==> src/rtl/reg_apb_bridge.sv <==
// reg_apb_bridge: APB3 slave front-end for the register bank.
// Decodes paddr[15:12] into a sub-block index and paddr[11:0] into a sub-register
// address, pulses a one-hot write enable, and returns the selected sub-block's read
// data after one fixed wait state.
// Optional feature: define REG_BRIDGE_PSLVERR_EN to report unmapped accesses on pslverr.
// Without it, unmapped accesses complete normally. In both builds they read as zero
// and never write.
module reg_apb_bridge #(
    parameter int NSUB = 4
) (
    input  logic                 clk,
    input  logic                 rst_n,
    input  logic                 psel,
    input  logic                 penable,
    input  logic                 pwrite,
    input  logic [15:0]          paddr,
    input  logic [31:0]          pwdata,
    output logic [31:0]          prdata,
    output logic                 pready,
    output logic                 pslverr,
    output logic [11:0]          sub_reg_addr,
    output logic [31:0]          reg_wr_data,
    output logic [NSUB-1:0]      reg_wr_en,
    input  logic [32*NSUB-1:0]   reg_rd_data_bus
);

    typedef enum logic [1:0] {
        IDLE,
        ISSUE,
        RESP
    } state_t;

    state_t            state_q,   state_d;
    logic [31:0]       prdata_q,  prdata_d;
    logic              pready_q,  pready_d;
    logic              pslverr_q, pslverr_d;
    logic [11:0]       addr_q,    addr_d;
    logic [31:0]       wdata_q,   wdata_d;
    logic [NSUB-1:0]   wr_en_q,   wr_en_d;
    logic [3:0]        idx_q,     idx_d;
    logic              dir_q,     dir_d;
    logic              err_q,     err_d;
    logic [31:0]       rd_sel;

    // Select the read word of the sub-block latched at setup (zero if out of range)
    always_comb begin
        rd_sel = '0;
        for (int i = 0; i < NSUB; i++) begin
            if (idx_q == 4'(i)) begin
                rd_sel = reg_rd_data_bus[i*32 +: 32];
            end
        end
    end

    // Next-state and next-output logic for the IDLE -> ISSUE -> RESP transfer sequence
    always_comb begin
        state_d   = state_q;
        prdata_d  = prdata_q;
        pready_d  = 1'b0;
        pslverr_d = 1'b0;
        addr_d    = addr_q;
        wdata_d   = wdata_q;
        wr_en_d   = '0;
        idx_d     = idx_q;
        dir_d     = dir_q;
        err_d     = err_q;
        case (state_q)
            IDLE: begin
                if (psel && !penable) begin
                    addr_d  = paddr[11:0];
                    wdata_d = pwdata;
                    idx_d   = paddr[15:12];
                    dir_d   = pwrite;
                    err_d   = ({1'b0, paddr[15:12]} >= 5'(NSUB));
                    for (int i = 0; i < NSUB; i++) begin
                        wr_en_d[i] = pwrite && (paddr[15:12] == 4'(i));
                    end
                    state_d = ISSUE;
                end
            end
            ISSUE: begin
                if (!psel) begin
                    state_d = IDLE;
                end else begin
                    if (!dir_q) begin
                        prdata_d = err_q ? 32'h0 : rd_sel;
                    end
                    pready_d = 1'b1;
`ifdef REG_BRIDGE_PSLVERR_EN
                    pslverr_d = err_q;
`else
                    pslverr_d = 1'b0;
`endif
                    state_d = RESP;
                end
            end
            RESP: begin
                state_d = IDLE;
            end
            default: begin
                state_d = IDLE;
            end
        endcase
    end

    // Single state register for the FSM and every registered output
    always_ff @(posedge clk or negedge rst_n) begin
        if (!rst_n) begin
            state_q   <= IDLE;
            prdata_q  <= '0;
            pready_q  <= 1'b0;
            pslverr_q <= 1'b0;
            addr_q    <= '0;
            wdata_q   <= '0;
            wr_en_q   <= '0;
            idx_q     <= '0;
            dir_q     <= 1'b0;
            err_q     <= 1'b0;
        end else begin
            state_q   <= state_d;
            prdata_q  <= prdata_d;
            pready_q  <= pready_d;
            pslverr_q <= pslverr_d;
            addr_q    <= addr_d;
            wdata_q   <= wdata_d;
            wr_en_q   <= wr_en_d;
            idx_q     <= idx_d;
            dir_q     <= dir_d;
            err_q     <= err_d;
        end
    end

    assign prdata       = prdata_q;
    assign pready       = pready_q;
    assign pslverr      = pslverr_q;
    assign sub_reg_addr = addr_q;
    assign reg_wr_data  = wdata_q;
    assign reg_wr_en    = wr_en_q;

endmodule

==> config.mk <==
export PLATFORM = ihp-sg13g2
export DESIGN_NAME = reg_apb_bridge
export DESIGN_NICKNAME = d
export VERILOG_FILES = /design/src/rtl/reg_apb_bridge.sv
export SDC_FILE = /design/constraint.sdc
export NUM_CORES = 1
export LEC_CHECK = 0
export BUFFER_PORTS_ARGS = -buffer_cell sg13g2_buf_2
export CAP_MARGIN = 5
export CORE_MARGIN = 20
export CORE_UTILIZATION = 50
export CTS_CLUSTER_DIAMETER = 40
export DETAILED_ROUTE_END_ITERATION = 8
export HOLD_SLACK_MARGIN = 0.05
export PLACE_DENSITY_LB_ADDON = 0.25
export SLEW_MARGIN = 0
export SYNTH_ARGS = -nofsm -noshare
export SYNTH_HDL_FRONTEND = slang
export SYNTH_SLANG_ARGS = --single-unit
==> constraint.sdc <==
create_clock -name clk -period 2.5 [get_ports clk]
set_clock_uncertainty 0.2 [all_clocks]
set_input_delay 0.625 -clock clk [delete_from_list [all_inputs] [get_ports clk]]
set_output_delay 0.625 -clock clk [all_outputs]
set_load 0.1 [all_outputs]
==> results of run 1 <==
-- sequential cells by signal (all words and copies together) (netlist names) --
register      flops
prdata           32
reg_wr_data      32
sub_reg_addr     12
idx_q             4
reg_wr_en         4
state_q           2
dir_q             1
err_q             1
pready            1
-- cell usage in the layout, fill, tap and decap left out --
master,n
nor2_1,2
buf_2,266
mux4_1,32
or4_1,1
buf_1,34
and2_1,32
or2_2,1
buf_4,2
buf_8,16
nand2b_2,1
or2_1,2
inv_1,12
nor3_2,2
dfrbpq_1,89
tielo,1
mux2_2,2
mux2_1,80
nor3_1,4
-- per-stage QoR --
| step | instances | total power [mW] | cell area (um^2) | setup WS (ns) |
|---|---|---|---|---|
| after floorplan | 275 | 3.408 | 7844 | 0.9617 |
| after global placement | 555 | 3.728 | 10210 | 0.5398 |
| after detailed placement | 555 | 3.749 | 10210 | 0.5096 |
| after CTS | 579 | 4.593 | 10640 | 0.8631 |
| after global routing | 579 | 4.700 | 10640 | 0.8287 |
| final | 579 | 4.564 | 10640 | 0.8916 |
-- routing by layer --
metal | part of all wire, % | vias to the layer above | GRT usage (%)
Metal5 | 0 | - | 0
Metal4 | 1.1 | 0 | 0
Metal2 | 57 | 1402 | 24.35
Metal3 | 42 | 32 | 14.25
Metal1 | - | 1713 | -
-- area by class of cell --
| cell class | instances | area (um^2) | area share (%) |
|---|---|---|---|
| sequential | 89 | 4360 | 40.97 |
| multi-input combinational | 159 | 3143 | 29.53 |
| timing repair buffer | 301 | 2674 | 25.13 |
| clock buffer | 17 | 391.9 | 3.683 |
| clock inverter | 7 | 38.10 | 0.3581 |
| inverter | 5 | 27.22 | 0.2558 |
| tie | 1 | 7.258 | 0.06820 |
-- cells by family after synthesis --
family	after synthesis	synth area share, %
flops	89	55.59
simple gates	45	5.505
buf+inv	26	4.256
other cells	1	0.09253
mux	114	34.56
-- how the worst min path moves through the flow --
| stage | start | endpoint | cells after the start |
|---|---|---|---|
| final | prdata[23] | prdata[23] | 1 |
| after floorplan | state_q[0] | pready | 2 |
| after global routing | prdata[15] | prdata[15] | 1 |
| after global placement | state_q[0] | state_q[1] | 2 |
| after detailed placement | sub_reg_addr[7] | sub_reg_addr[7] | 1 |
| after CTS | prdata[23] | prdata[23] | 1 |
-- power breakdown --
group / internal [mW] / total [mW] / switching [mW]
Sequential: 2.19 / 2.27 / 0.0770
Clock: 0.491 / 0.844 / 0.353
Combinational: 0.512 / 1.45 / 0.938
==> impl_metrics.json, run 1 <==
{
  "cp.depth": 6,
  "cts_sinks": 89,
  "hold_ws_ns": 0.1144,
  "fmax_ghz": 0.6218,
  "crit-reg2reg-launch": "idx_q[0]",
  "htree_levels": 4,
  "ant_nets": 0,
  "wl_mm": 19.56,
  "yosysSeqAreaShare_pct": 55.59,
  "crit_path_end": "prdata[1]",
  "drt-wirelength-per-cell_um": 33.78,
  "min_period_over_period_pct": 64.33,
  "first_pass_iters": 4,
  "violations": "max-fanout violations",
  "cp.arrival_ns": 1.62,
  "area.growth.synth_to_final_pct": 35.67,
  "crit_path_end_kind": "flop",
  "drv_cap": 0,
  "path_cells": "buf_2 > nand2b_2 > nor3_2 > buf_4 > buf_2 > mux2_2",
  "dp_hpwl_mm": 16.72,
  "r2r_slack_ns": 0.92,
  "synth_seq_cells": 89,
  "wl_metal4_um": 213,
  "synthFlopType": "dfrbpq_1",
  "synthTopCellsByCount": "dfrbpq_1 (89), mux2_1 (80), and2_1 (32), mux4_1 (32), buf_4 (7)",
  "nWellTaps": 0,
  "drive_above_1_share_pct": 50.09,
  "clk_latency_ns": 0.33,
  "critPathLaunch": "psel",
  "hold_buffers": 0,
  "cpLargestDelayFamily": "buffers and inverters",
  "port_buffers": 261,
  "gr-total-overflow": 0,
  "post_cts.repair.setup_buffers": 0,
  "p_per_area_nw_per_um2": 428.9,
  "rows": 32,
  "rr_endpoint": "prdata[31]",
  "syn_avg_cell_area_um2": 28.52,
  "critPathSlowestCell": "nor3_2",
  "grt_pass1_vias": 3527,
  "drv_fanout": 1,
  "coreArea_um2": 15100,
  "dieWidth_um": 165.3,
  "yosys.cell_types.count": 18,
  "n_antenna_cell": 0,
  "place_congestion": 0.5914,
  "final.min_clock_period_ns": 1.608,
  "grt_pass1_wl_mm": 27.37,
  "cts_max_path_buffers": 2,
  "grt_max_degree": 17,
  "die_h_um": 165.3,
  "drc": 0,
  "synth_area_leaders": "dfrbpq_1 (56%), mux2_1 (19%), mux4_1 (16%)",
  "synthCells": 275,
  "ys_warn_count": 1,
  "final_util_pct": 70.49,
  "tightest_slew_ns": 0.3846,
  "wl_metal2_mm": 11.20,
  "dieArea_um2": 27310,
  "slowest_delay_ns": 0.30,
  "viasPerCell": 5.435,
  "reg2reg_depth": 4,
  "cts_root_buf": "buf_4",
  "path_buf_inv": 3,
  "nNetsFinal": 755,
  "finalSetupViolations": 0,
  "n_fill_cell": 689,
  "synth_top_area_share_pct": 55.59,
  "min-delay-path-class": "flop to flop",
  "ios": 263,
  "rsz0062_at_grt": "no",
  "slew_headroom_pct": 84.66,
  "timing.final.hold_violations": 0,
  "p_leak_nw": 362.3,
  "maxSlewViolCount": 0,
  "startpoint_type": "input port",
  "start_util_pct": 51.96,
  "cp.required_ns": 2.52,
  "ir_drop_v": 0.005858,
  "cts_made_buffers": 17,
  "drt-initial-drc-count": 155,
  "wl_metal3_mm": 8.141,
  "syn_nets": 456,
  "yosys.cell_count.top_type": "dfrbpq_1",
  "yosysTopAreaCell": "dfrbpq_1",
  "syn_area_um2": 7844,
  "cts_tree": "done",
  "cp_max_fo": 8,
  "status": "finished with violations",
  "cpMostUsedCell": "buf_2",
  "fin_tns_setup_ns": 0,
  "antenna_found_initial": 0,
  "cts_resized": 0,
  "vias": 3147,
  "clk_pin_slew_ns": 0.03,
  "crit_type": "input port to flop",
  "grtUsageTotal_pct": 9.364
}
Note: power is estimated with default switching activity, not from simulation.
==> inputs of run 2 (changes only) <==
--- a/config.mk
+++ b/config.mk
@@ -5,10 +5,11 @@
 export SDC_FILE = /design/constraint.sdc
 export NUM_CORES = 1
 export LEC_CHECK = 0
+export ABC_AREA = 1
 export BUFFER_PORTS_ARGS = -buffer_cell sg13g2_buf_2
 export CAP_MARGIN = 5
 export CORE_MARGIN = 20
-export CORE_UTILIZATION = 50
+export CORE_UTILIZATION = 48
 export CTS_CLUSTER_DIAMETER = 40
 export DETAILED_ROUTE_END_ITERATION = 8
 export HOLD_SLACK_MARGIN = 0.05
==> constraint.sdc (replaced) <==
create_clock -name clk -period 1.65 [get_ports clk]
set_clock_uncertainty 0.2 [all_clocks]
set_input_delay 0.4125 -clock clk [delete_from_list [all_inputs] [get_ports clk]]
set_output_delay 0.4125 -clock clk [all_outputs]
set_load 0.1 [all_outputs]
==> run 2 against run 1 <==
Effect of this change: setup slack worse by 0.81 ns; synthesized area increased by 9.2%; final cell count grew 45%; wire length increased by 19%; combinational power increased by 23%; largest power group unchanged; first-iteration DRC count is 11% higher; the flow still finishes with violations (max-fanout violations); utilization is 2.7 points lower.
==> impl_metrics.json, run 2 <==
{
  "tightest_slew_ns": 0.3267,
  "cts_resized": 0,
  "cts_max_path_buffers": 2,
  "ios": 263,
  "ys_warn_count": 1,
  "seq_area_um2": 4360,
  "status": "finished with violations",
  "antenna_found_initial": 0,
  "rows": 34,
  "final.min_clock_period_ns": 1.569,
  "p_leak_nw": 432.9,
  "dpl_cell_area_um2": 11030,
  "syn_area_um2": 8564,
  "synthCells": 522,
  "synthFlopType": "dfrbpq_1",
  "drv_cap": 0,
  "clk_latency_ns": 0.33,
  "whs_endpoint": "sub_reg_addr[8]",
  "wl_metal2_mm": 12.62,
  "start_util_pct": 50.12,
  "cts_tree": "done",
  "fmax_ghz": 0.6373,
  "min_period_over_period_pct": 95.09,
  "grt_pass1_vias": 4747,
  "syn_nets": 703,
  "grt_max_degree": 17,
  "critPathLaunch": "psel",
  "min-delay-path-class": "input port to flop",
  "ant_nets": 0,
  "rsz0062_at_grt": "no",
  "nWellTaps": 0,
  "place_ws_ns": 0.1333,
  "dp_cells": 810,
  "coreArea_um2": 17090,
  "vias": 4338,
  "holdPathStages": 2,
  "yosysSeqAreaShare_pct": 50.91,
  "htree_levels": 4,
  "ir_drop_v": 0.006881,
  "final_common_cell": "buf_2",
  "cp.required_ns": 1.66,
  "crit_type": "input port to flop",
  "violations": "max-fanout violations",
  "port_buffers": 261,
  "n_antenna_cell": 0,
  "worst_slack_ns": 0.08095,
  "final_cell_mix": "buf_2 (271), nor2b_1 (129), nand2_1 (104)",
  "p_per_area_nw_per_um2": 553.2,
  "cts_sinks": 89,
  "cts_root_buf": "buf_4",
  "yosys.cell_types.count": 22,
  "syn_avg_cell_area_um2": 16.41,
  "n_fill_cell": 828,
  "clk_pin_slew_ns": 0.04,
  "hold_ws_ns": 0.07279,
  "drc": 0,
  "maxSlewViolCount": 0,
  "dieArea_um2": 30130,
  "synth_seq_cells": 89,
  "dp_hpwl_mm": 19.36,
  "viasPerCell": 5.152,
  "dieWidth_um": 173.6,
  "synth_area_leaders": "dfrbpq_1 (51%), nor2b_1 (14%), mux2_1 (9.3%)",
  "multi_input_area_um2": 3730,
  "cp.arrival_ns": 1.58,
  "cts_made_buffers": 17,
  "drt-wirelength-per-cell_um": 27.56,
  "wl_metal4_um": 295,
  "drive_above_1_share_pct": 39.31,
  "first_pass_iters": 4,
  "nNetsFinal": 1018,
  "timing.final.hold_violations": 0,
  "wl_metal3_mm": 10.29,
  "yosysTopAreaCell": "dfrbpq_1",
  "r2r_slack_ns": 0.29,
  "reg2reg_depth": 8,
  "slew_headroom_pct": 86.97,
  "postLayoutCellArea_um2": 11590,
  "grtUsageTotal_pct": 10.10,
  "wl_mm": 23.21,
  "yosys.cell_count.top_type": "nor2b_1",
  "crit_path_end_kind": "flop",
  "final_cells": 842,
  "fin_tns_setup_ns": 0,
  "area.growth.synth_to_final_pct": 35.30,
  "finalSetupViolations": 0,
  "synth_top_area_share_pct": 50.91,
  "place_congestion": 0.6183,
  "startpoint_type": "input port",
  "cp_max_fo": 8,
  "worstHoldStart": "paddr[8]",
  "rr_endpoint": "prdata[31]",
  "die_h_um": 173.6,
  "drv_fanout": 1,
  "drt-initial-drc-count": 172,
  "crit-reg2reg-launch": "idx_q[2]",
  "grt_pass1_wl_mm": 34.20,
  "synthTopCellsByCount": "nor2b_1 (129), nand2_1 (104), dfrbpq_1 (89), nor2_1 (65), mux2_1 (44)",
  "gr-total-overflow": 0
}
[run 2: cell count changes in the layout (fill, tap and decap cells not counted), moves of 5 or more]
cell / before / now
nor2b_1: 0 / 129
nand2_1: 0 / 104
nor2_1: 2 / 65
mux2_1: 80 / 44
and2_1: 32 / 0
mux4_1: 32 / 0
nand2_2: 0 / 30
dlygate4sd3_1: 0 / 8
buf_1: 34 / 40
buf_2: 266 / 271
[run 2: logic make-up after synthesis]
| kind of cell | count (synthesis) | share of synthesized area (%) |
|---|---|---|
| DFF | 89 | 50.91 |
| buffers and inverters | 40 | 5.445 |
| muxes | 44 | 9.322 |
| and+or+nand+nor | 342 | 33.58 |
| other | 1 | 0.08475 |
| AOI/OAI and AO/OA | 6 | 0.6563 |
[run 2: stage by stage]
stage | total power [mW] | util [%]
floorplan | 4.661 | -
global placement | 5.113 | 64.53
detailed placement | 5.143 | 64.53
CTS | 6.425 | 67.33
global route | 6.611 | 67.81
finish | 6.410 | 67.81
[run 2: worst max path at each step]
stage	slack [ns]	cells past startpoint	endpoint
2_1_floorplan	0.34	7	prdata[10]
3_3_place_gp	0.19	6	idx_q[0]
3_5_place_dp	0.13	6	reg_wr_data[14]
4_1_cts	0.11	7	reg_wr_data[17]
5_1_grt	0.02	7	reg_wr_en[0]
6_report	0.08	7	reg_wr_data[14]
[run 2: repair_timing]
action                    4_1_cts  5_1_grt
hold endpoints to repair        4        5
setup buffers                   0        0
hold buffers                    3        5
[run 2: final cells by class]
class	count	share of cell area, %
Tie cell	1	0.06264
Clock inverter	7	0.3288
Sequential cell	89	37.63
Timing Repair Buffer	326	25.88
Clock buffer	17	3.382
Inverter	10	0.5168
Multi-Input combinational cell	392	32.20
[run 2: power breakdown]
part / total, mW / internal [mW] / switching [mW]
clock network: 1.28 / 0.743 / 0.533
logic: 1.78 / 0.524 / 1.25
registers: 3.36 / 3.26 / 0.101
total: 6.41 / 4.52 / 1.89
[run 2: layer usage]
| metal | GRT usage [%] | vias up | part of all wire [%] |
|---|---|---|---|
| Metal1 | - | 2325 | - |
| Metal2 | 25.31 | 1959 | 54 |
| Metal3 | 16.02 | 54 | 44 |
| Metal4 | 0.1791 | 0 | 1.3 |
| Metal5 | 0 | - | 0 |
[run 2: worst max-delay path, cell delays in order]
cell	delay (ns)
dlygate4sd3_1	0.36
buf_2	0.09
nor2b_1	0.09
nand2_1	0.15
buf_1	0.19
buf_1	0.14
mux2_1	0.15
==> inputs of run 3 (changes only) <==
--- a/config.mk
+++ b/config.mk
@@ -14,6 +14,7 @@
 export DETAILED_ROUTE_END_ITERATION = 8
 export HOLD_SLACK_MARGIN = 0.05
 export PLACE_DENSITY_LB_ADDON = 0.25
+export SETUP_SLACK_MARGIN = 0.1
 export SLEW_MARGIN = 0
 export SYNTH_ARGS = -nofsm -noshare
 export SYNTH_HDL_FRONTEND = slang
==> run 3 against run 2 <==
Effect of this change: the run still ends with max-fanout violations unresolved; worst hold slack improved by 0.0013 ns; highest routed layer unchanged; critical path type unchanged; combinational power barely moved; via count fell by 0.18%; die area did not move; final cell count rose by 0.12%.
==> impl_metrics.json, run 3 (synthesis results as in run 2) <==
{
  "drv_fanout": 1,
  "nNetsFinal": 1019,
  "final.min_clock_period_ns": 1.493,
  "min_period_over_period_pct": 90.50,
  "startpoint_type": "input port",
  "grt_pass1_wl_mm": 34.20,
  "path_cells": "dlygate4sd3_1 > buf_2 > and3_2 > nand2b_2 > buf_1 > buf_1 > nand2_1 > nand2_1",
  "hold_ws_ns": 0.07406,
  "worstHoldStart": "paddr[8]",
  "crit-reg2reg-launch": "idx_q[2]",
  "min-delay-path-class": "input port to flop",
  "dp_cells": 810,
  "n_fill_cell": 830,
  "drive_above_1_share_pct": 39.74,
  "gr-total-overflow": 0,
  "start_util_pct": 50.12,
  "ios": 263,
  "ir_drop_v": 0.006811,
  "wl_metal4_um": 406,
  "crit_type": "input port to flop",
  "wl_metal3_mm": 10.24,
  "drt-wirelength-per-cell_um": 27.08,
  "coreArea_um2": 17090,
  "antenna_found_initial": 0,
  "place_congestion": 0.6183,
  "finalSetupViolations": 0,
  "grtUsageTotal_pct": 10.10,
  "p_leak_nw": 430.7,
  "crit_path_end_kind": "flop",
  "port_buffers": 261,
  "critPathLaunch": "psel",
  "dpl_cell_area_um2": 11030,
  "dieWidth_um": 173.6,
  "dieArea_um2": 30130,
  "area.growth.synth_to_final_pct": 35.68,
  "cts_made_buffers": 17,
  "final_cell_mix": "buf_2 (272), nor2b_1 (129), nand2_1 (102)",
  "p_per_area_nw_per_um2": 551.1,
  "rows": 34,
  "place_ws_ns": 0.1333,
  "first_pass_iters": 4,
  "cp_max_fo": 8,
  "fin_tns_setup_ns": 0,
  "n_antenna_cell": 0,
  "die_h_um": 173.6,
  "cts_root_buf": "buf_4",
  "drv_cap": 0,
  "viasPerCell": 5.136,
  "cts_sinks": 89,
  "cpLargestDelayFamily": "buffers and inverters",
  "clk_latency_ns": 0.33,
  "cts_max_path_buffers": 2,
  "critPathSlowestCell": "dlygate4sd3_1",
  "final_util_pct": 68.00,
  "timing.final.hold_violations": 0,
  "final_common_cell": "buf_2",
  "status": "finished with violations",
  "rsz0062_at_grt": "no",
  "cp.required_ns": 1.66,
  "slowest_delay_ns": 0.36,
  "vias": 4330,
  "drt-initial-drc-count": 173,
  "maxSlewViolCount": 0,
  "worst_slack_ns": 0.1568,
  "cts_tree": "done",
  "final_cells": 843,
  "grt_pass1_vias": 4747,
  "htree_levels": 4,
  "postLayoutCellArea_um2": 11620,
  "nWellTaps": 0,
  "ant_nets": 0,
  "slew_headroom_pct": 86.94,
  "tightest_slew_ns": 0.3274,
  "wl_metal2_mm": 12.18,
  "violations": "max-fanout violations",
  "total_power_mw": 6.404,
  "dp_hpwl_mm": 19.36,
  "grt_max_degree": 17,
  "cp.arrival_ns": 1.51,
  "wl_mm": 22.83,
  "fmax_ghz": 0.6697,
  "path_buf_inv": 4,
  "clk_pin_slew_ns": 0.04,
  "drc": 0
}
run 3: timing repair:
| item | in CTS | in global routing |
|---|---|---|
| resized for setup | 0 | 3 |
| hold buffers | 3 | 5 |
| hold endpoints to repair | 4 | 5 |
| setup endpoints to repair | 0 | 50 |
| setup buffers | 0 | 1 |
run 3: report_power, final:
part           internal (mW)  switching [mW]  total [mW]
sequential              3.26          0.0971        3.35
combinational          0.525            1.25        1.77
clock                  0.743           0.533        1.28
total                   4.52            1.88        6.40
run 3: layout make-up:
cell class | instances | area (um^2) | share of cell area (%)
Sequential cell | 89 | 4360 | 37.52
Clock buffer | 17 | 391.9 | 3.373
Multi-Input combinational cell | 392 | 3738 | 32.17
Inverter | 10 | 59.88 | 0.5153
Timing Repair Buffer | 327 | 3025 | 26.03
Clock inverter | 7 | 38.10 | 0.3279
Tie cell | 1 | 7.258 | 0.06246
run 3: final timing paths:
kind	to	slack (ns)	cells past startpoint
worst max-delay path	prdata[20]	0.16	8
worst min-delay path	sub_reg_addr[8]	0.07	2
worst max register to register	prdata[1]	0.29	8
worst min register to register	prdata[8]	0.09	2
max in group asynchronous	reg_wr_en[1]	0.72	3
min in group asynchronous	prdata[26]	0.16	1
run 3: metal layers:
| metal | share of wire (%) | global-route usage [%] | vias to the layer above |
|---|---|---|---|
| Metal1 | - | - | 2333 |
| Metal2 | 53 | 25.31 | 1944 |
| Metal3 | 45 | 16.02 | 53 |
| Metal4 | 1.8 | 0.1791 | 0 |
| Metal5 | 0 | 0 | - |
